## src/rtl/calc_alu_sched.sv

```systemverilog
// rtl/calc_alu_sched.sv - operation sequencer for the calculator's shared add/sub/mul/div datapath
// Optional CALC_MOD_EN adds '%' (remainder) on the divide iteration.
module calc_alu_sched #(
   parameter int WIDTH = 16,
   parameter int CNT_W = 5
) (
   input  logic             clk,
   input  logic             rst_n,
   input  logic             req_valid,
   output logic             req_ready,
   input  logic [WIDTH-1:0] operand_a,
   input  logic [WIDTH-1:0] operand_b,
   input  logic [7:0]       op_char,
   input  logic             abort,
   output logic             busy,
   output logic [WIDTH-1:0] result_value,
   output logic             result_valid,
   output logic             err_ovf,
   output logic             err_div0,
   output logic             err_op
);

   typedef enum logic [1:0] {S_IDLE, S_EXEC, S_ITER, S_DONE} state_t;
   typedef enum logic [2:0] {K_ADD, K_SUB, K_MUL, K_DIV, K_MOD, K_BAD} kind_t;

   localparam logic [CNT_W-1:0] LAST = CNT_W'(WIDTH - 1);

   state_t               r_state;
   kind_t                r_kind;
   logic [WIDTH-1:0]     r_a;
   logic [WIDTH-1:0]     r_b;
   logic [2*WIDTH-1:0]   r_x;
   logic [2*WIDTH-1:0]   r_acc;
   logic [WIDTH-1:0]     r_y;
   logic [WIDTH-1:0]     r_rem;
   logic [CNT_W-1:0]     r_cnt;
   logic [WIDTH-1:0]     r_result;
   logic                 r_valid;
   logic                 r_ovf;
   logic                 r_div0;
   logic                 r_op_err;

   kind_t                w_kind;
   logic [WIDTH:0]       w_sum;
   logic [WIDTH-1:0]     w_diff;
   logic [2*WIDTH-1:0]   w_acc_next;
   logic [WIDTH:0]       w_shift;
   logic [WIDTH:0]       w_sub;
   logic                 w_ge;
   logic [WIDTH-1:0]     w_rem_next;
   logic [WIDTH-1:0]     w_quo_next;
   logic                 w_is_div;

   always_comb begin
      w_kind = K_BAD;
      case (op_char)
         8'h2B:   w_kind = K_ADD;
         8'h2D:   w_kind = K_SUB;
         8'h2A:   w_kind = K_MUL;
         8'h2F:   w_kind = K_DIV;
`ifdef CALC_MOD_EN
         8'h25:   w_kind = K_MOD;
`else
`endif
         default: w_kind = K_BAD;
      endcase
   end

   assign w_is_div   = (w_kind == K_DIV) || (w_kind == K_MOD);
   assign w_sum      = {1'b0, r_a} + {1'b0, r_b};
   assign w_diff     = r_a - r_b;
   assign w_acc_next = r_acc + (r_y[0] ? r_x : '0);

   // Restoring divide: r_y shifts the dividend out MSB-first while quotient bits shift in.
   assign w_shift    = {r_rem, r_y[WIDTH-1]};
   assign w_sub      = w_shift - {1'b0, r_b};
   assign w_ge       = (w_shift >= {1'b0, r_b});
   assign w_rem_next = w_ge ? w_sub[WIDTH-1:0] : w_shift[WIDTH-1:0];
   assign w_quo_next = {r_y[WIDTH-2:0], w_ge};

   always_ff @(posedge clk) begin
      if (!rst_n) begin
         r_state  <= S_IDLE;
         r_kind   <= K_ADD;
         r_a      <= '0;
         r_b      <= '0;
         r_x      <= '0;
         r_acc    <= '0;
         r_y      <= '0;
         r_rem    <= '0;
         r_cnt    <= '0;
         r_result <= '0;
         r_valid  <= 1'b0;
         r_ovf    <= 1'b0;
         r_div0   <= 1'b0;
         r_op_err <= 1'b0;
      end else begin
         r_valid <= 1'b0;
         case (r_state)
            S_IDLE: begin
               if (req_valid) begin
                  r_kind   <= w_kind;
                  r_a      <= operand_a;
                  r_b      <= operand_b;
                  r_x      <= {{WIDTH{1'b0}}, operand_a};
                  r_y      <= (w_kind == K_MUL) ? operand_b : operand_a;
                  r_acc    <= '0;
                  r_rem    <= '0;
                  r_cnt    <= '0;
                  r_ovf    <= 1'b0;
                  r_div0   <= 1'b0;
                  r_op_err <= 1'b0;
                  if (w_is_div && (operand_b == '0)) begin
                     r_result <= (w_kind == K_DIV) ? '1 : operand_a;
                     r_div0   <= 1'b1;
                     r_valid  <= 1'b1;
                     r_state  <= S_DONE;
                  end else if (w_is_div || (w_kind == K_MUL)) begin
                     r_state <= S_ITER;
                  end else begin
                     r_state <= S_EXEC;
                  end
               end
            end
            S_EXEC: begin
               if (abort) begin
                  r_state <= S_IDLE;
               end else begin
                  case (r_kind)
                     K_ADD: begin
                        r_result <= w_sum[WIDTH-1:0];
                        r_ovf    <= w_sum[WIDTH];
                     end
                     K_SUB: begin
                        r_result <= w_diff;
                        r_ovf    <= (r_a < r_b);
                     end
                     default: begin
                        r_result <= '0;
                        r_op_err <= 1'b1;
                     end
                  endcase
                  r_valid <= 1'b1;
                  r_state <= S_DONE;
               end
            end
            S_ITER: begin
               if (abort) begin
                  r_state <= S_IDLE;
               end else begin
                  r_cnt <= r_cnt + CNT_W'(1);
                  if (r_kind == K_MUL) begin
                     r_acc <= w_acc_next;
                     r_x   <= r_x << 1;
                     r_y   <= r_y >> 1;
                  end else begin
                     r_rem <= w_rem_next;
                     r_y   <= w_quo_next;
                  end
                  if (r_cnt == LAST) begin
                     if (r_kind == K_MUL) begin
                        r_result <= w_acc_next[WIDTH-1:0];
                        r_ovf    <= |w_acc_next[2*WIDTH-1:WIDTH];
                     end else if (r_kind == K_MOD) begin
                        r_result <= w_rem_next;
                     end else begin
                        r_result <= w_quo_next;
                     end
                     r_valid <= 1'b1;
                     r_state <= S_DONE;
                  end
               end
            end
            S_DONE:  r_state <= S_IDLE;
            default: r_state <= S_IDLE;
         endcase
      end
   end

   assign req_ready    = (r_state == S_IDLE);
   assign busy         = ~req_ready;
   assign result_value = r_result;
   assign result_valid = r_valid;
   assign err_ovf      = r_ovf;
   assign err_div0     = r_div0;
   assign err_op       = r_op_err;

endmodule

```

## config.mk

```make
export PLATFORM = asap7
export DESIGN_NAME = calc_alu_sched
export DESIGN_NICKNAME = d
export VERILOG_FILES = /design/src/rtl/calc_alu_sched.sv
export SDC_FILE = /design/constraint.sdc
export NUM_CORES = 1
export LEC_CHECK = 0
export ABC_AREA = 1
export CAP_MARGIN = 15
export CORE_ASPECT_RATIO = 1.2
export CORE_MARGIN = 3
export CORE_UTILIZATION = 59
export CORNER = TC
export CTS_CLUSTER_DIAMETER = 10
export CTS_CLUSTER_SIZE = 16
export DETAILED_ROUTE_END_ITERATION = 8
export DONT_BUFFER_PORTS = 1
export GPL_TIMING_DRIVEN = 0
export MAX_ROUTING_LAYER = M5
export PLACE_DENSITY = 0.8
export SLEW_MARGIN = 20
export SYNTH_ARGS = -nofsm -noshare
export SYNTH_HDL_FRONTEND = slang
export SYNTH_SLANG_ARGS = --single-unit
export TNS_END_PERCENT = 5
```

## constraint.sdc

```tcl
# times in ps, capacitances in fF
create_clock -name clk -period 423 [get_ports clk]
set_input_delay 21.15 -clock clk [delete_from_list [all_inputs] [get_ports clk]]
set_output_delay 21.15 -clock clk [all_outputs]
set_load 0.5 [all_outputs]
```

After elaboration in Yosys (flattened, before gate mapping)
Index checks and enable logic that the tools add are counted.
W data, S select, Z words.
{ "classes": {"addsub": 5, "n_eq_ne": 24, "n_mux": 56, "n_bitwise": 1, "n_lt_le_gt_ge": 2, "reduce_logical": 19} }
{ "op_table": {"columns": ["operator", "n"], "rows": [
  ["$mux W16", 16],
  ["$mux W32", 7],
  ["$pmux W32 S2", 2],
  ["$pmux W16 S2", 3],
  ["$pmux W16 S3", 1],
  ["$add A32 B32 Y32", 1],
  ["$eq A8 B6 Y1 const B", 4],
  ["$sub A16 B16 Y16", 2],
  ["$add A16 B16 Y17", 1],
  ["$ge A17 B16 Y1", 1],
  ["$logic_not A16 Y1", 1],
  ["$lt A16 B16 Y1", 1],
  ["$reduce_or A16 Y1", 1],
  ["$ne A2 B2 Y1 const B", 7],
  ["$mux W1", 12],
  ["$mux W2", 6],
  ["$pmux W3 S4", 1],
  ["$reduce_and A4 Y1", 3],
  ["$mux W5", 2],
  ["$pmux W5 S2", 1],
  ["$eq A3 B2 Y1 const B", 3],
  ["$pmux W2 S4", 1],
  ["$reduce_and A7 Y1", 1],
  ["$eq A3 B3 Y1 const B", 2],
  ["other kinds (20)", 27]
]} }
{ "word_totals": {"output_inout_bits": 22, "elab_cells": 121, "regBits": 158} }

Depth between registers and ports, before layout
Gate-level depths: netlist of the first run.
{ "logic_depth": {"depth_word": 9, "mapped_depth": 19, "mapped_depth_nobuf": 17} }

Worst setup path before layout of the first run
No wires, ideal clock.
{ "synth_timing": {"kind": "reg2reg", "from": "reg r_b[1]", "to": "reg r_rem[14]", "t_required_ps": 401.4, "setup_ps": 21.6, "n_path_buf": 1, "setup_slack_ps": -26.9, "arrival_ps": 428.4, "stages_incl_launch_ff": 13, "cell_sequence": "DFFHQNx1 > INVx1 > FAx1 > INVx1 > FAx1 > AOI21x1 > OAI21x1 > AND4x1 > NOR2x1 > BUFx2 > AND2x2 > OR3x1 > AOI21x1"} }
{ "synth_between": {"elab_chain_cells": 5, "word_cells_on_any_way": 6} }
{ "synth_lines": {"columns": ["item", "line", "text"], "rows": [
  ["from (decl)", "31", "logic [WIDTH-1:0] r_b;"],
  ["from (signal assigned)", "104", "r_b <= operand_b;"],
  ["$sub A16 B16 Y16 / $ge A17 B16 Y1 (equally long branches)", "76, 77", null],
  ["$mux W16 (*)", "78", "assign w_rem_next = w_ge ? w_sub[WIDTH-1:0] : w_shift[WIDTH-1:0];"],
  ["$mux W16 (*)", "152", "if (r_kind == K_MUL) begin"],
  ["$mux W16 (*)", "148", "if (abort) begin"],
  ["$pmux W16 S2 (*)", "99", "case (r_state)"],
  ["to (signal assigned)", "157", "r_rem <= w_rem_next;"],
  ["to (decl)", "35", "logic [WIDTH-1:0] r_rem;"]
]} }
Every way passes the cells marked *; elsewhere a longest branch is shown, timed or not. The select of a mux whose other input is x is not followed.
A chain may end at the register's enable or synchronous reset.

Worst setup path after layout of the first run
{ "layout_timing": {"from": "reg r_y[0]", "to": "reg r_ovf (netlist: err_ovf)"} }
{ "layout_between": {"elab_chain_cells": 7} }
{ "layout_lines": {"columns": ["item", "line", "text"], "rows": [
  ["from (decl)", "34", "logic [WIDTH-1:0] r_y;"],
  ["from (signal assigned)", "106", "r_y <= (w_kind == K_MUL) ? operand_b : operand_a;"],
  ["from (signal assigned)", "155", "r_y <= r_y >> 1;"],
  ["from (signal assigned)", "158", "r_y <= w_quo_next;"],
  ["$mux W32", "72", "assign w_acc_next = r_acc + (r_y[0] ? r_x : '0);"],
  ["$add A32 B32 Y32", "72", null],
  ["$reduce_or A16 Y1", "163", "r_ovf <= |w_acc_next[2*WIDTH-1:WIDTH];"],
  ["$mux W1", "161", "if (r_kind == K_MUL) begin"],
  ["$mux W1", "160", "if (r_cnt == LAST) begin"],
  ["$mux W1", "148", null],
  ["$pmux W1 S3", "99", null],
  ["to (signal assigned)", "132", "r_ovf <= w_sum[WIDTH];"],
  ["to (signal assigned)", "136", "r_ovf <= (r_a < r_b);"],
  ["to (signal assigned)", "163", null],
  ["to (decl)", "39", "logic r_ovf;"]
]} }
Every way passes these cells. The select of a mux whose other input is x is not followed.

==> impl_summary.log, run 1 <==
INFO  metric run_status = finished, violations left
INFO  metric violations = setup timing
INFO  metric worst-r2r-cell-count = 18
INFO  metric hold_violations = 0
INFO  metric place.detailed.instances = 2,064
INFO  metric synth_cell_types = 35
INFO  metric worst_max_slew_margin_expressed_relative_to_the_limit = 0.550
INFO  metric worst_setup_path_endpoint = err_ovf$_SDFFE_PN0P_
INFO  metric timing_worst_setup_path_type = register to register
INFO  metric number_of_synthesized_register_bits = 158
INFO  metric cellLeakagePower = 217 nW
INFO  metric setup_viol = 29
INFO  metric postSynthAreaPerCell = 0.110 um2
INFO  metric cts.clk_slew.worst_paths = 18 ps
INFO  metric clock_power_share = 0.253
INFO  metric drt_pre_antenna_iters = 5
INFO  metric setup_repair_after_global_routing_missed_its_margin = true
INFO  metric finalCriticalPeriod = 474 ps
INFO  metric yosys_warnings = 1
INFO  metric drive_above_1_share = 0.315
INFO  metric grt_max_degree = 17
INFO  metric intPower = 1.08 mW
INFO  metric area_growth = 11.1%
INFO  metric gpl.final_weighted_congestion = 0.736
INFO  metric fp.coreArea = 349 um2
INFO  metric first_global_vias = 16,000
INFO  metric cellPowerDensity = 7370 nW/um2
INFO  metric setup_ws = -50.7 ps
INFO  metric detailroute.via_count = 17,100
INFO  metric vdd_ir_drop_max = 3.27 mV
INFO  metric area.sequential = 46.1 um2
INFO  metric chip_height = 26.7 um
INFO  metric ant_nets = 0
INFO  metric dp_hpwl = 4.48 mm
INFO  metric cts_root_buf = BUFx4_ASAP7_75t_R
INFO  metric finalHoldWorstSlack = 6.01 ps
INFO  metric dominantRegCellSynth = DFFHQNx1_ASAP7_75t_R
INFO  metric routed_wl = 5.64 mm
INFO  metric setup.worst_path.start_class = register
INFO  metric critical_path.startpoint = r_y[0]$_SDFFE_PN0P_
INFO  metric stdcell_count = 2,268
INFO  metric antenna-diode-count = 0
INFO  metric detailed_place.area = 216 um2
INFO  metric timing.critical_path.fanout_max = 10
INFO  metric global_routing_usage_on_m2 = 0.205
INFO  metric timing.max_cap.violations = 0
INFO  metric final_area = 235 um2
INFO  metric timing_worst_slew_pin_value = 144 ps
INFO  metric timing.fmax = 2.11 GHz
INFO  metric hp-class = input pin to register
INFO  metric min_period_over_period = 1.12
INFO  metric ctsHtreeMaxLevel = 4
INFO  metric finalMaxSlewViolations = 0
INFO  metric synth_sequential_area_ratio = 0.218
INFO  metric grt_pass1_wl = 8.51 mm
INFO  metric synthesis.nets = 1,962
INFO  metric worst_r2r_startpoint = r_y[0]$_SDFFE_PN0P_
INFO  metric sw_frac_of_total = 0.376
INFO  metric regToRegSetupSlack = -51 ps
INFO  metric comb_power_share = 0.429
INFO  metric die_width = 23.3 um
INFO  metric routed_via_density = 7.55
INFO  metric clock_path_buffers = 2
INFO  metric netlist_instances = 1,914
INFO  metric cts_buffers = 17
INFO  metric drt_first_iter_violations = 355
INFO  metric place.port_buffers = 0
INFO  metric sequentialPowerShare = 0.317
INFO  metric clk_latency = 91 ps
INFO  metric route.layer.m2.wl = 1.65 mm
INFO  metric multi_input_comb_area = 146 um2
INFO  metric grt_use_total = 0.141
INFO  metric route.m4.wl = 596 um
INFO  metric rows = 75
INFO  metric start_util = 0.605
INFO  metric top_cells_by_area_in_the_synthesized_netlist = DFFHQNx1_ASAP7_75t_R (22%), NOR2x1_ASAP7_75t_R (10%), AOI21x1_ASAP7_75t_R (8.4%)
INFO  metric die_area = 622 um2
INFO  metric grt_overflow = 0
INFO  metric synthArstFlopShare = 0
INFO  metric critPathArrivalTime = 546 ps
INFO  metric cp_data_required_time = 496 ps
INFO  metric m3WireLength = 3.19 mm
INFO  metric worst_clock_skew = 9.10 ps
INFO  metric netlist.top_cell.by_area = DFFHQNx1_ASAP7_75t_R
INFO  metric nNetsFinal = 2,154
INFO  metric m3_usage = 0.262
INFO  metric synth.top_cell.area_share = 0.218
INFO  metric drt-wirelength-per-cell = 2.48 um
INFO  metric filler_cell_count = 1,788
INFO  metric tritoncts = done
INFO  metric io-pin-count = 66
INFO  metric final_core_utilization = 0.673
INFO  metric power.net_switching = 650 uW
INFO  metric use_m4 = 0.0205
INFO  metric synthesis.area = 211 um2
INFO  metric worstSetupEndpointType = register
INFO  metric drt_drc_violations_left = 0
INFO  metric grt_max_usage_layer = M3
INFO  metric crit-reg2reg-capture = err_ovf$_SDFFE_PN0P_
INFO  metric cts_sinks = 158
[critical path, stage by stage, from the launching register on]
cell and delay [ps]:
DFFHQNx1_ASAP7_75t_R 67, BUFx12f_ASAP7_75t_R 29, BUFx12f_ASAP7_75t_R 24, NOR2x2_ASAP7_75t_R 21
XOR2x2_ASAP7_75t_R 45, NOR2x2_ASAP7_75t_R 23, NAND2x2_ASAP7_75t_R 24, NOR2x1_ASAP7_75t_R 25
NAND2x1_ASAP7_75t_R 26, INVx2_ASAP7_75t_R 12, OAI21x1_ASAP7_75t_R 10, NAND3x1_ASAP7_75t_R 13
NAND2x1_ASAP7_75t_R 18, NOR2x1_ASAP7_75t_R 16, NAND2x1_ASAP7_75t_R 16, NOR2x1_ASAP7_75t_R 15
NAND2x1_ASAP7_75t_R 26, AOI21x1_ASAP7_75t_R 16, AOI21x1_ASAP7_75t_R 14
[through the flow]
stage | power, mW | TNS (ps) | setup slack, ps
after global routing | 1.77 | -809 | -62.4
after global placement | 1.24 | -1179 | -49.1
after CTS | 1.71 | -258 | -39.6
after floorplan | 1.15 | 0 | 4.21
after detailed placement | 1.25 | -1201 | -49.6
final | 1.73 | -488 | -50.7
[cell families (layout without fill, tap and decap cells)]
group                      count (synthesis)  in the layout  synth area share
AOI/OAI and AO/OA                        620            620             0.325
DFF                                      158            158             0.218
xor gates and xnor gates                 101            101            0.0767
buffers and inverters                    397            601            0.0946
and+or+nand+nor                          632            632             0.280
adders and majority gates                  6              6           0.00511
[cell type report]
class	count	share of cell area
Timing Repair Buffer	173	0.0549
Clock buffer	26	0.0219
Tap cell	150	0.0186
Sequential cell	158	0.196
Buffer	69	0.0241
Inverter	328	0.0618
Multi-Input combinational cell	1359	0.620
Clock inverter	5	0.00193
[what timing repair did]
action / CTS / global route
hold buffers: 160 / 3
gates resized for setup: 10 / 7
hold endpoints to repair: 79 / 2
pin swaps: 8 / 8
setup endpoints to repair: 34 / 36
setup buffers: 6 / 4
[sequential cells by signal, indices dropped and copies added, names as in the netlist]
name,count
err_ovf,1
err_op,1
r_kind,3
r_rem,16
result_value,16
result_valid,1
r_acc,32
r_cnt,5
r_a,16
r_x,32
r_state,2
r_b,16
err_div0,1
r_y,16
[power by group through the flow]
stage / Sequential [mW] / Clock (mW) / Combinational, mW
floorplan: 0.558 / 0 / 0.595
global placement: 0.563 / 0 / 0.675
detailed placement: 0.563 / 0 / 0.682
CTS: 0.548 / 0.436 / 0.729
global route: 0.550 / 0.450 / 0.768
finish: 0.549 / 0.438 / 0.742
[cells in the final DEF (no fill, tap or decap), drive strengths merged, types with 33 or more instances in the layout]
master  instances
NAND2         167
AO22           39
INV           333
AND2          112
OA21          103
DFFHQN        158
XOR2           82
OAI21         110
BUF           268
AO21          136
AO32           33
AOI21         152
NOR2          281
[cell usage after synthesis, types with 6 or more instances]
library cell and n:
AND2x2_ASAP7_75t_R 112, AND3x1_ASAP7_75t_R 19, AND4x1_ASAP7_75t_R 8, AO21x1_ASAP7_75t_R 136, AO221x1_ASAP7_75t_R 18, AO22x1_ASAP7_75t_R 39, AO32x1_ASAP7_75t_R 33, AOI21x1_ASAP7_75t_R 152
BUFx2_ASAP7_75t_R 64, DFFHQNx1_ASAP7_75t_R 158, INVx1_ASAP7_75t_R 324, NAND2x1_ASAP7_75t_R 157, NAND2x2_ASAP7_75t_R 10, NAND3x1_ASAP7_75t_R 15, NOR2x1_ASAP7_75t_R 253, NOR2x2_ASAP7_75t_R 28
NOR3x1_ASAP7_75t_R 6, OA211x2_ASAP7_75t_R 18, OA21x2_ASAP7_75t_R 103, OAI21x1_ASAP7_75t_R 110, OR3x1_ASAP7_75t_R 17, XNOR2x2_ASAP7_75t_R 19, XOR2x2_ASAP7_75t_R 82
[worst min path at each step]
stage,to,cells after the start,from,slack [ps]
floorplan,r_x[0]$_SDFFE_PN0P_,1,operand_a[0],28
global placement,r_a[1]$_SDFFE_PN0P_,1,operand_a[1],29
detailed placement,r_a[2]$_SDFFE_PN0P_,1,operand_a[2],29
CTS,err_div0$_SDFFE_PN0P_,5,operand_b[2],0.03
global route,r_a[1]$_SDFFE_PN0P_,5,operand_a[1],0.6
finish,r_a[1]$_SDFFE_PN0P_,5,operand_a[1],6
[layer usage]
| layer | share of wire | vias up |
|---|---|---|
| M5 | 0.035 | 0 |
| M4 | 0.11 | 140 |
| M1 | - | 6610 |
| M6 | 0 | 0 |
| M2 | 0.29 | 9238 |
| M3 | 0.57 | 1143 |
| M7 | 0 | - |
(Power assumes the default switching activity.)
==> inputs of run 2 (changes only) <==
SKIP_CTS_REPAIR_TIMING = 1   (was not set)
==> run 2 against run 1 <==
Compared with the run above: the flow still finishes with violations (setup timing); setup slack gained 3.0 ps; sequential share of layout area hardly changed; cell count increased by 0.35%; critical path type unchanged; largest power group unchanged.
==> impl_summary.log, run 2 (same netlist as run 1, synthesis figures left out) <==
INFO  metric power.net_switching = 658 uW (was 650 uW)
INFO  metric comb_power_share = 0.435 (was 0.429)
INFO  metric cpPeakStageDelay = 67 ps (about the same)
INFO  metric drt_drc_violations_left = 0 (unchanged)
INFO  metric top_signal_layer_used = M5 (unchanged)
INFO  metric die_width = 23.3 um (unchanged)
INFO  metric ctsHtreeMaxLevel = 4 (unchanged)
INFO  metric dp_hpwl = 4.48 mm (unchanged)
INFO  metric crit-reg2reg-capture = err_ovf$_SDFFE_PN0P_ (unchanged)
INFO  metric hold_violations = 0 (unchanged)
INFO  metric rows = 75 (unchanged)
INFO  metric drt-wirelength-per-cell = 2.50 um (was 2.48 um)
INFO  metric most-common-layout-cells = INVx1_ASAP7_75t_R (319), NOR2x1_ASAP7_75t_R (250), BUFx2_ASAP7_75t_R (227) (was INVx1_ASAP7_75t_R (319), NOR2x1_ASAP7_75t_R (249), BUFx2_ASAP7_75t_R (227))
INFO  metric place.port_buffers = 0 (unchanged)
INFO  metric hp-class = input pin to register (unchanged)
INFO  metric cellPowerDensity = 7420 nW/um2 (was 7370 nW/um2)
INFO  metric fp.coreArea = 349 um2 (unchanged)
INFO  metric grt_max_degree = 17 (unchanged)
INFO  metric chip_height = 26.7 um (unchanged)
INFO  metric cellLeakagePower = 217 nW (about the same)
INFO  metric drive_above_1_share = 0.317 (was 0.315)
INFO  metric run_status = finished, violations left (unchanged)
INFO  metric die_area = 622 um2 (unchanged)
INFO  metric critical_path.cell_chain = BUFx12f, BUFx12f, NOR2x2, XOR2x2, NOR2x2, NAND2x2, NOR2x2, NAND2x1, INVx2, OAI21x1, NAND3x1, NAND2x1, NOR2x1, NAND2x1, NOR2x1, NAND2x1, AOI21x1, AOI21x1 (was BUFx12f, BUFx12f, NOR2x2, XOR2x2, NOR2x2, NAND2x2, NOR2x1, NAND2x1, INVx2, OAI21x1, NAND3x1, NAND2x1, NOR2x1, NAND2x1, NOR2x1, NAND2x1, AOI21x1, AOI21x1)
INFO  metric timing_worst_setup_path_type = register to register (unchanged)
INFO  metric critPathArrivalTime = 543 ps (was 546 ps)
INFO  metric cts.clk_slew.worst_paths = 19 ps (was 18 ps)
INFO  metric vdd_ir_drop_max = 3.29 mV (was 3.27 mV)
INFO  metric grt_use_total = 0.133 (was 0.141)
INFO  metric timing.max_cap.violations = 0 (unchanged)
INFO  metric hold-path-endpoint = r_state[1]$_SDFFE_PN0P_ (was r_a[1]$_SDFFE_PN0P_)
INFO  metric cts_buffers = 17 (unchanged)
INFO  metric cp_data_required_time = 496 ps (about the same)
INFO  metric worst-r2r-cell-count = 18 (unchanged)
INFO  metric drt_pre_antenna_iters = 5 (unchanged)
INFO  metric setup_repair_after_global_routing_missed_its_margin = true (unchanged)
INFO  metric crit_slowest_cell = DFFHQNx1_ASAP7_75t_R (unchanged)
INFO  metric first_global_vias = 15,000 (was 16,000)
INFO  metric clk_latency = 92 ps (was 91 ps)
INFO  metric cts_sinks = 158 (unchanged)
INFO  metric start_util = 0.605 (unchanged)
INFO  metric io-pin-count = 66 (unchanged)
INFO  metric stdcell_count = 2,276 (was 2,268)
INFO  metric tritoncts = done (unchanged)
INFO  metric min_period_over_period = 1.11 (was 1.12)
INFO  metric setup_ws = -47.7 ps (was -50.7 ps)
INFO  metric filler_cell_count = 1,781 (was 1,788)
INFO  metric violations = setup timing (unchanged)
INFO  metric timing.fmax = 2.12 GHz (was 2.11 GHz)
INFO  metric worst_clock_skew = 9.74 ps (was 9.10 ps)
INFO  metric route.m4.wl = 613 um (was 596 um)
INFO  metric grt_overflow = 0 (unchanged)
INFO  metric finalHoldWorstSlack = 2.26 ps (was 6.01 ps)
INFO  metric route.layer.m2.wl = 1.67 mm (was 1.65 mm)
INFO  metric place.detailed.instances = 2,064 (unchanged)
INFO  metric largest_registers = r_acc: 32 flops, r_x: 32 flops (unchanged)
INFO  metric timing.critical_path.fanout_max = 10 (unchanged)
INFO  metric clock_power_share = 0.251 (was 0.253)
INFO  metric routed_via_density = 7.58 (was 7.55)
INFO  metric sw_frac_of_total = 0.377 (was 0.376)
INFO  metric routed_wl = 5.69 mm (was 5.64 mm)
INFO  metric clock_path_buffers = 2 (unchanged)
INFO  metric setup_viol = 33 (was 29)
INFO  metric antenna-diode-count = 0 (unchanged)
INFO  metric area_growth = 11.4% (was 11.1%)
INFO  metric finalCriticalPeriod = 471 ps (was 474 ps)
INFO  metric worst_r2r_startpoint = r_y[0]$_SDFFE_PN0P_ (unchanged)
INFO  metric min-delay-start = abort (was operand_a[1])
INFO  metric worst_max_slew_margin_expressed_relative_to_the_limit = 0.556 (was 0.550)
INFO  metric detailroute.via_count = 17,200 (was 17,100)
INFO  metric finalMaxSlewViolations = 0 (unchanged)
INFO  metric worstSetupEndpointType = register (unchanged)
INFO  metric grt_pass1_wl = 7.97 mm (was 8.51 mm)
INFO  metric worst_hold_path_stage_count = 5 (unchanged)
INFO  metric timing_worst_slew_pin_value = 142 ps (was 144 ps)
INFO  metric ant_nets = 0 (unchanged)
INFO  metric gpl.final_weighted_congestion = 0.736 (unchanged)
INFO  metric path_common_cell = NAND2x1_ASAP7_75t_R (unchanged)
INFO  metric drt_first_iter_violations = 383 (was 355)
INFO  metric mostFrequentLayoutCell = INVx1_ASAP7_75t_R (unchanged)
INFO  metric nNetsFinal = 2,162 (was 2,154)
INFO  metric final_core_utilization = 0.674 (was 0.673)
INFO  metric sequentialPowerShare = 0.314 (was 0.317)
INFO  metric setup.worst_path.start_class = register (unchanged)
INFO  metric regToRegSetupSlack = -48 ps (was -51 ps)
INFO  metric m3WireLength = 3.17 mm (was 3.19 mm)
INFO  metric cts_root_buf = BUFx4_ASAP7_75t_R (unchanged)
INFO  metric intPower = 1.09 mW (was 1.08 mW)
[run 2: how the worst max path moves through the flow]
stage | from | end | slack (ps) | cells past startpoint
floorplan | r_b[1]$_SDFFE_PN0P_ | result_value[11]$_SDFFE_PN0P_ | 4 | 13
global route | r_y[0]$_SDFFE_PN0P_ | err_ovf$_SDFFE_PN0P_ | -62 | 18
CTS | r_y[15]$_SDFFE_PN0P_ | result_value[13]$_SDFFE_PN0P_ | -53 | 14
detailed placement | r_y[15]$_SDFFE_PN0P_ | result_value[13]$_SDFFE_PN0P_ | -50 | 14
global placement | r_y[15]$_SDFFE_PN0P_ | result_value[13]$_SDFFE_PN0P_ | -49 | 14
finish | r_y[0]$_SDFFE_PN0P_ | err_ovf$_SDFFE_PN0P_ | -48 | 18
[run 2: layout make-up]
class                   count  area, um2  area share
plain buffers              69       5.63      0.0239
inverters                 328       14.5      0.0616
well taps                 150       4.37      0.0186
clock buffers              26       5.15      0.0219
multi-input cells        1360        146       0.619
flip-flops and latches    158       46.1       0.196
clock inverters             5      0.452     0.00192
repair buffers            180       13.4      0.0568
[run 2: critical path: cells and delay by family, from the launching register on]
kind | cells | cell delay, ps
simple gates | 11 | 218
flops | 1 | 67
buf+inv | 3 | 65
xor+xnor | 1 | 45
compound gates | 3 | 40
[run 2: power by group through the flow]
stage               Clock (mW)  Combinational (mW)  Sequential [mW]
global placement             0               0.675            0.563
detailed placement           0               0.682            0.563
floorplan                    0               0.595            0.558
global route             0.451               0.785            0.550
CTS                      0.436               0.685            0.548
finish                   0.438               0.760            0.549
[run 2: per-stage QoR]
| stage | setup slack, ps | cell area [um2] | power (mW) | TNS [ps] |
|---|---|---|---|---|
| finish | -47.7 | 235 | 1.75 | -492 |
| global route | -62.2 | 235 | 1.79 | -757 |
| CTS | -52.8 | 221 | 1.67 | -1318 |
| detailed placement | -49.6 | 216 | 1.25 | -1201 |
| global placement | -49.1 | 216 | 1.24 | -1179 |
| floorplan | 4.21 | 211 | 1.15 | 0 |
[run 2: metal layers]
layer,GRT usage,vias to the layer above
M3,0.245,1219
M6,-,0
M5,0.0310,0
M7,-,-
M2,0.189,9226
M1,-,6627
M4,0.0206,176
==> inputs of run 3 (changes only) <==
ABC_AREA = not set   (was 1)
==> run 3 against run 2 <==
Compared with the run above: the run still ends with setup timing unresolved; utilization shrank 0.85 points; die area grew 1.2%; synthesized cell count shrank 6.8%; clock skew shrank 3.4 ps; synthesized area grew 1.6%; clock power grew 4.6%; first-iteration DRC count grew 26%; count of clock-buffer cells in the layout shrank 4; combinational power grew 12%; flip-flop and latch count is the same.
==> impl_summary.log, run 3 <==
INFO  metric run_status = finished, violations left (unchanged)
INFO  metric violations = setup timing (unchanged)
INFO  metric synthesis.area = 215 um2 (was 211 um2)
INFO  metric finalCriticalPeriod = 502 ps (was 471 ps)
INFO  metric synthesis.nets = 1,832 (was 1,962)
INFO  metric die_area = 629 um2 (was 622 um2)
INFO  metric worstSetupEndpointType = register (unchanged)
INFO  metric synthTopCellsByCount = DFFHQNx1_ASAP7_75t_R (158), INVx1_ASAP7_75t_R (155), AND2x2_ASAP7_75t_R (143) (was INVx1_ASAP7_75t_R (324), NOR2x1_ASAP7_75t_R (253), DFFHQNx1_ASAP7_75t_R (158))
INFO  metric mostFrequentLayoutCell = BUFx2_ASAP7_75t_R (was INVx1_ASAP7_75t_R)
INFO  metric min_period_over_period = 1.19 (was 1.11)
INFO  metric most-common-layout-cells = BUFx2_ASAP7_75t_R (235), DFFHQNx1_ASAP7_75t_R (156), INVx1_ASAP7_75t_R (153) (was INVx1_ASAP7_75t_R (319), NOR2x1_ASAP7_75t_R (250), BUFx2_ASAP7_75t_R (227))
INFO  metric cellPowerDensity = 7830 nW/um2 (was 7420 nW/um2)
INFO  metric cts.clk_slew.worst_paths = 18 ps (was 19 ps)
INFO  metric setup.worst_path.start_class = register (unchanged)
INFO  metric first_global_vias = 15,100 (was 15,000)
INFO  metric drive_above_1_share = 0.521 (was 0.317)
INFO  metric ant_nets = 0 (unchanged)
INFO  metric worst-r2r-cell-count = 15 (was 18)
INFO  metric grt_use_total = 0.145 (was 0.133)
INFO  metric cp_data_required_time = 495 ps (was 496 ps)
INFO  metric timing.fmax = 1.99 GHz (was 2.12 GHz)
INFO  metric worst_r2r_startpoint = r_b[0]$_SDFFE_PN0P_ (was r_y[0]$_SDFFE_PN0P_)
INFO  metric drt-wirelength-per-cell = 3.04 um (was 2.50 um)
INFO  metric largest_registers = r_acc: 32 flops, r_x: 32 flops (unchanged)
INFO  metric number_of_synthesized_register_bits = 158 (unchanged)
INFO  metric netlist_instances = 1,784 (was 1,914)
INFO  metric nNetsFinal = 1,995 (was 2,162)
INFO  metric grt_max_degree = 17 (unchanged)
INFO  metric critical_path.cell_chain = BUFx6f, BUFx3, NOR2x1, FAx1, MAJx2, MAJx2, OR3x1, AO221x1, OA211x2, OA21x2, AO21x1, XNOR2x1, OR3x1, OA211x2, AOI221x1 (was BUFx12f, BUFx12f, NOR2x2, XOR2x2, NOR2x2, NAND2x2, NOR2x2, NAND2x1, INVx2, OAI21x1, NAND3x1, NAND2x1, NOR2x1, NAND2x1, NOR2x1, NAND2x1, AOI21x1, AOI21x1)
INFO  metric detailedPlace.worstSlack = -94.8 ps (was -49.6 ps)
INFO  metric hp-class = input pin to register (unchanged)
INFO  metric synthArstFlopShare = 0 (unchanged)
INFO  metric clk_latency = 90 ps (was 92 ps)
INFO  metric detailroute.via_count = 18,300 (was 17,200)
INFO  metric final_area = 237 um2 (was 235 um2)
INFO  metric gpl.final_weighted_congestion = 0.741 (was 0.736)
INFO  metric timing.critical_path.fanout_max = 6 (was 10)
INFO  metric timing_worst_setup_path_type = register to register (unchanged)
INFO  metric timing_worst_slew_pin_value = 143 ps (was 142 ps)
INFO  metric top_cells_by_area_in_the_synthesized_netlist = DFFHQNx1_ASAP7_75t_R (21%), XNOR2x2_ASAP7_75t_R (8.3%), AND2x2_ASAP7_75t_R (5.8%) (was DFFHQNx1_ASAP7_75t_R (22%), NOR2x1_ASAP7_75t_R (10%), AOI21x1_ASAP7_75t_R (8.4%))
INFO  metric synth.top_cell.area_share = 0.215 (was 0.218)
INFO  metric netlist.top_cell.by_area = DFFHQNx1_ASAP7_75t_R (unchanged)
INFO  metric drt_drc_violations_left = 0 (unchanged)
INFO  metric routed_wl = 6.42 mm (was 5.69 mm)
INFO  metric hold_violations = 0 (unchanged)
INFO  metric cts_buffers = 17 (unchanged)
INFO  metric place.port_buffers = 0 (unchanged)
INFO  metric cts_root_buf = BUFx4_ASAP7_75t_R (unchanged)
INFO  metric setup_viol = 37 (was 33)
INFO  metric dominantRegCellSynth = DFFHQNx1_ASAP7_75t_R (unchanged)
INFO  metric cellLeakagePower = 238 nW (was 217 nW)
INFO  metric clock_path_buffers = 2 (unchanged)
INFO  metric dp_hpwl = 4.84 mm (was 4.48 mm)
INFO  metric grt_pass1_wl = 8.87 mm (was 7.97 mm)
INFO  metric crit_slowest_cell = DFFHQNx1_ASAP7_75t_R (unchanged)
INFO  metric worst_clock_skew = 6.31 ps (was 9.74 ps)
INFO  metric setup_repair_after_global_routing_missed_its_margin = true (unchanged)
INFO  metric timing.max_cap.violations = 0 (unchanged)
INFO  metric drt_pre_antenna_iters = 4 (was 5)
INFO  metric critPathArrivalTime = 574 ps (was 543 ps)
INFO  metric critical_path.startpoint = r_b[0]$_SDFFE_PN0P_ (was r_y[0]$_SDFFE_PN0P_)
INFO  metric setup_ws = -79.0 ps (was -47.7 ps)
INFO  metric synthMostInstantiatedCell = DFFHQNx1_ASAP7_75t_R (was INVx1_ASAP7_75t_R)
INFO  metric cts_sinks = 158 (unchanged)
INFO  metric vdd_ir_drop_max = 3.02 mV (was 3.29 mV)
INFO  metric cpPeakStageDelay = 53 ps (was 67 ps)
INFO  metric synth_sequential_area_ratio = 0.215 (was 0.218)
INFO  metric area_growth = 10.4% (was 11.4%)
INFO  metric postSynthAreaPerCell = 0.120 um2 (was 0.110 um2)
INFO  metric crit-reg2reg-capture = result_value[14]$_SDFFE_PN0P_ (was err_ovf$_SDFFE_PN0P_)
INFO  metric totalPowerFinal = 1.85 mW (was 1.75 mW)
INFO  metric fp.coreArea = 356 um2 (was 349 um2)
INFO  metric start_util = 0.603 (was 0.605)
INFO  metric antenna-diode-count = 0 (unchanged)
INFO  metric finalMaxSlewViolations = 0 (unchanged)
INFO  metric regToRegSetupSlack = -79 ps (was -48 ps)
INFO  metric worst_max_slew_margin_expressed_relative_to_the_limit = 0.554 (was 0.556)
INFO  metric grt_overflow = 0 (unchanged)
INFO  metric die_width = 23.4 um (was 23.3 um)
INFO  metric synth_cell_types = 53 (was 35)
INFO  metric chip_height = 26.9 um (was 26.7 um)
INFO  metric drt_first_iter_violations = 483 (was 383)
INFO  metric tritoncts = done (unchanged)
INFO  metric yosys_warnings = 1 (unchanged)
INFO  metric rows = 76 (was 75)
INFO  metric ctsHtreeMaxLevel = 4 (unchanged)
INFO  metric routed_via_density = 8.68 (was 7.58)
INFO  metric detailed_place.area = 219 um2 (was 216 um2)
INFO  metric worst_setup_path_endpoint = result_value[14]$_SDFFE_PN0P_ (was err_ovf$_SDFFE_PN0P_)
INFO  metric io-pin-count = 66 (unchanged)
## run 3: cell count changes after synthesis, sizes merged, moves of 33 or more
cell	delta
AOI21	-132
OR2	+96
XNOR2	+103
BUF	+85
NAND2	-75
OA211	+87
OAI21	-92
AND3	+45
OR3	+42
INV	-171
XOR2	-58
OAI22	+33
MAJ	+44
NOR2	-245
## run 3: final cells by class
cell class | count | area (um2)
well taps | 152 | 4.43
clock inverters | 10 | 1.47
inverters | 157 | 6.98
fillers | 1862 | 119
multi-input cells | 1315 | 149
clock buffers | 22 | 4.77
flip-flops and latches | 158 | 46.1
repair buffers | 144 | 10.7
plain buffers | 154 | 13.5
## run 3: worst min-delay path by stage
stage / start / endpoint / slack [ps] / cells past startpoint
5_1_grt: operand_b[12] / r_b[12]$_SDFFE_PN0P_ / -0.4 / 4
2_1_floorplan: operand_b[10] / r_b[10]$_SDFFE_PN0P_ / 41 / 1
3_5_place_dp: operand_b[3] / r_b[3]$_SDFFE_PN0P_ / 41 / 1
3_3_place_gp: operand_b[3] / r_b[3]$_SDFFE_PN0P_ / 41 / 1
6_report: abort / r_state[0]$_SDFFE_PN0P_ / 3 / 5
4_1_cts: operand_a[12] / r_a[12]$_SDFFE_PN0P_ / -59 / 1
## run 3: worst max-delay path: cells and delay by family (launching register included)
| kind | cells | cell delay [ps] |
|---|---|---|
| compound gates | 6 | 181 |
| fa+ha+maj | 3 | 95 |
| simple gates | 3 | 82 |
| flops | 1 | 53 |
| buf+inv | 2 | 47 |
| xor+xnor | 1 | 22 |
## run 3: report_power, final
group,total [mW],leakage (nW),internal [mW],switching [mW]
clock,0.458,8.53,0.251,0.206
sequential,0.546,35.3,0.512,0.0343
combinational,0.850,194,0.410,0.440
total,1.85,238,1.17,0.680
## run 3: routing by layer
| layer | vias up | track usage | routed length [um] | part of all wire |
|---|---|---|---|---|
| M1 | 6656 | - | - | - |
| M2 | 9913 | 0.209 | 1840 | 0.29 |
| M3 | 1554 | 0.260 | 3460 | 0.54 |
| M4 | 212 | 0.0317 | 825 | 0.13 |
| M5 | 0 | 0.0335 | 295 | 0.046 |
| M6 | 0 | - | 0 | 0 |
| M7 | - | - | 0 | 0 |
## run 3: kinds of logic (layout without fill, tap and decap cells)
| family | after synthesis | count (layout) | synth area share |
|---|---|---|---|
| buffers and inverters | 311 | 487 | 0.0936 |
| adders and majority gates | 50 | 50 | 0.0319 |
| xor gates and xnor gates | 146 | 146 | 0.110 |
| and+or+nand+nor | 585 | 585 | 0.251 |
| AOI/OAI and AO/OA | 534 | 534 | 0.298 |
| DFF | 158 | 158 | 0.215 |
## run 3: stage by stage
| step | setup TNS, ps | utilization | hold WS (ps) | std cells |
|---|---|---|---|---|
| finish | -1722 | 0.666 | 3.25 | 2112 |
| global route | -2125 | 0.666 | -0.398 | 2112 |
| CTS | -2445 | 0.635 | -59.2 | 1968 |
| detailed placement | -2272 | 0.617 | 41.1 | 1936 |
| global placement | -2139 | 0.617 | 41.1 | 1936 |
| floorplan | -1136 | - | 40.6 | 1784 |
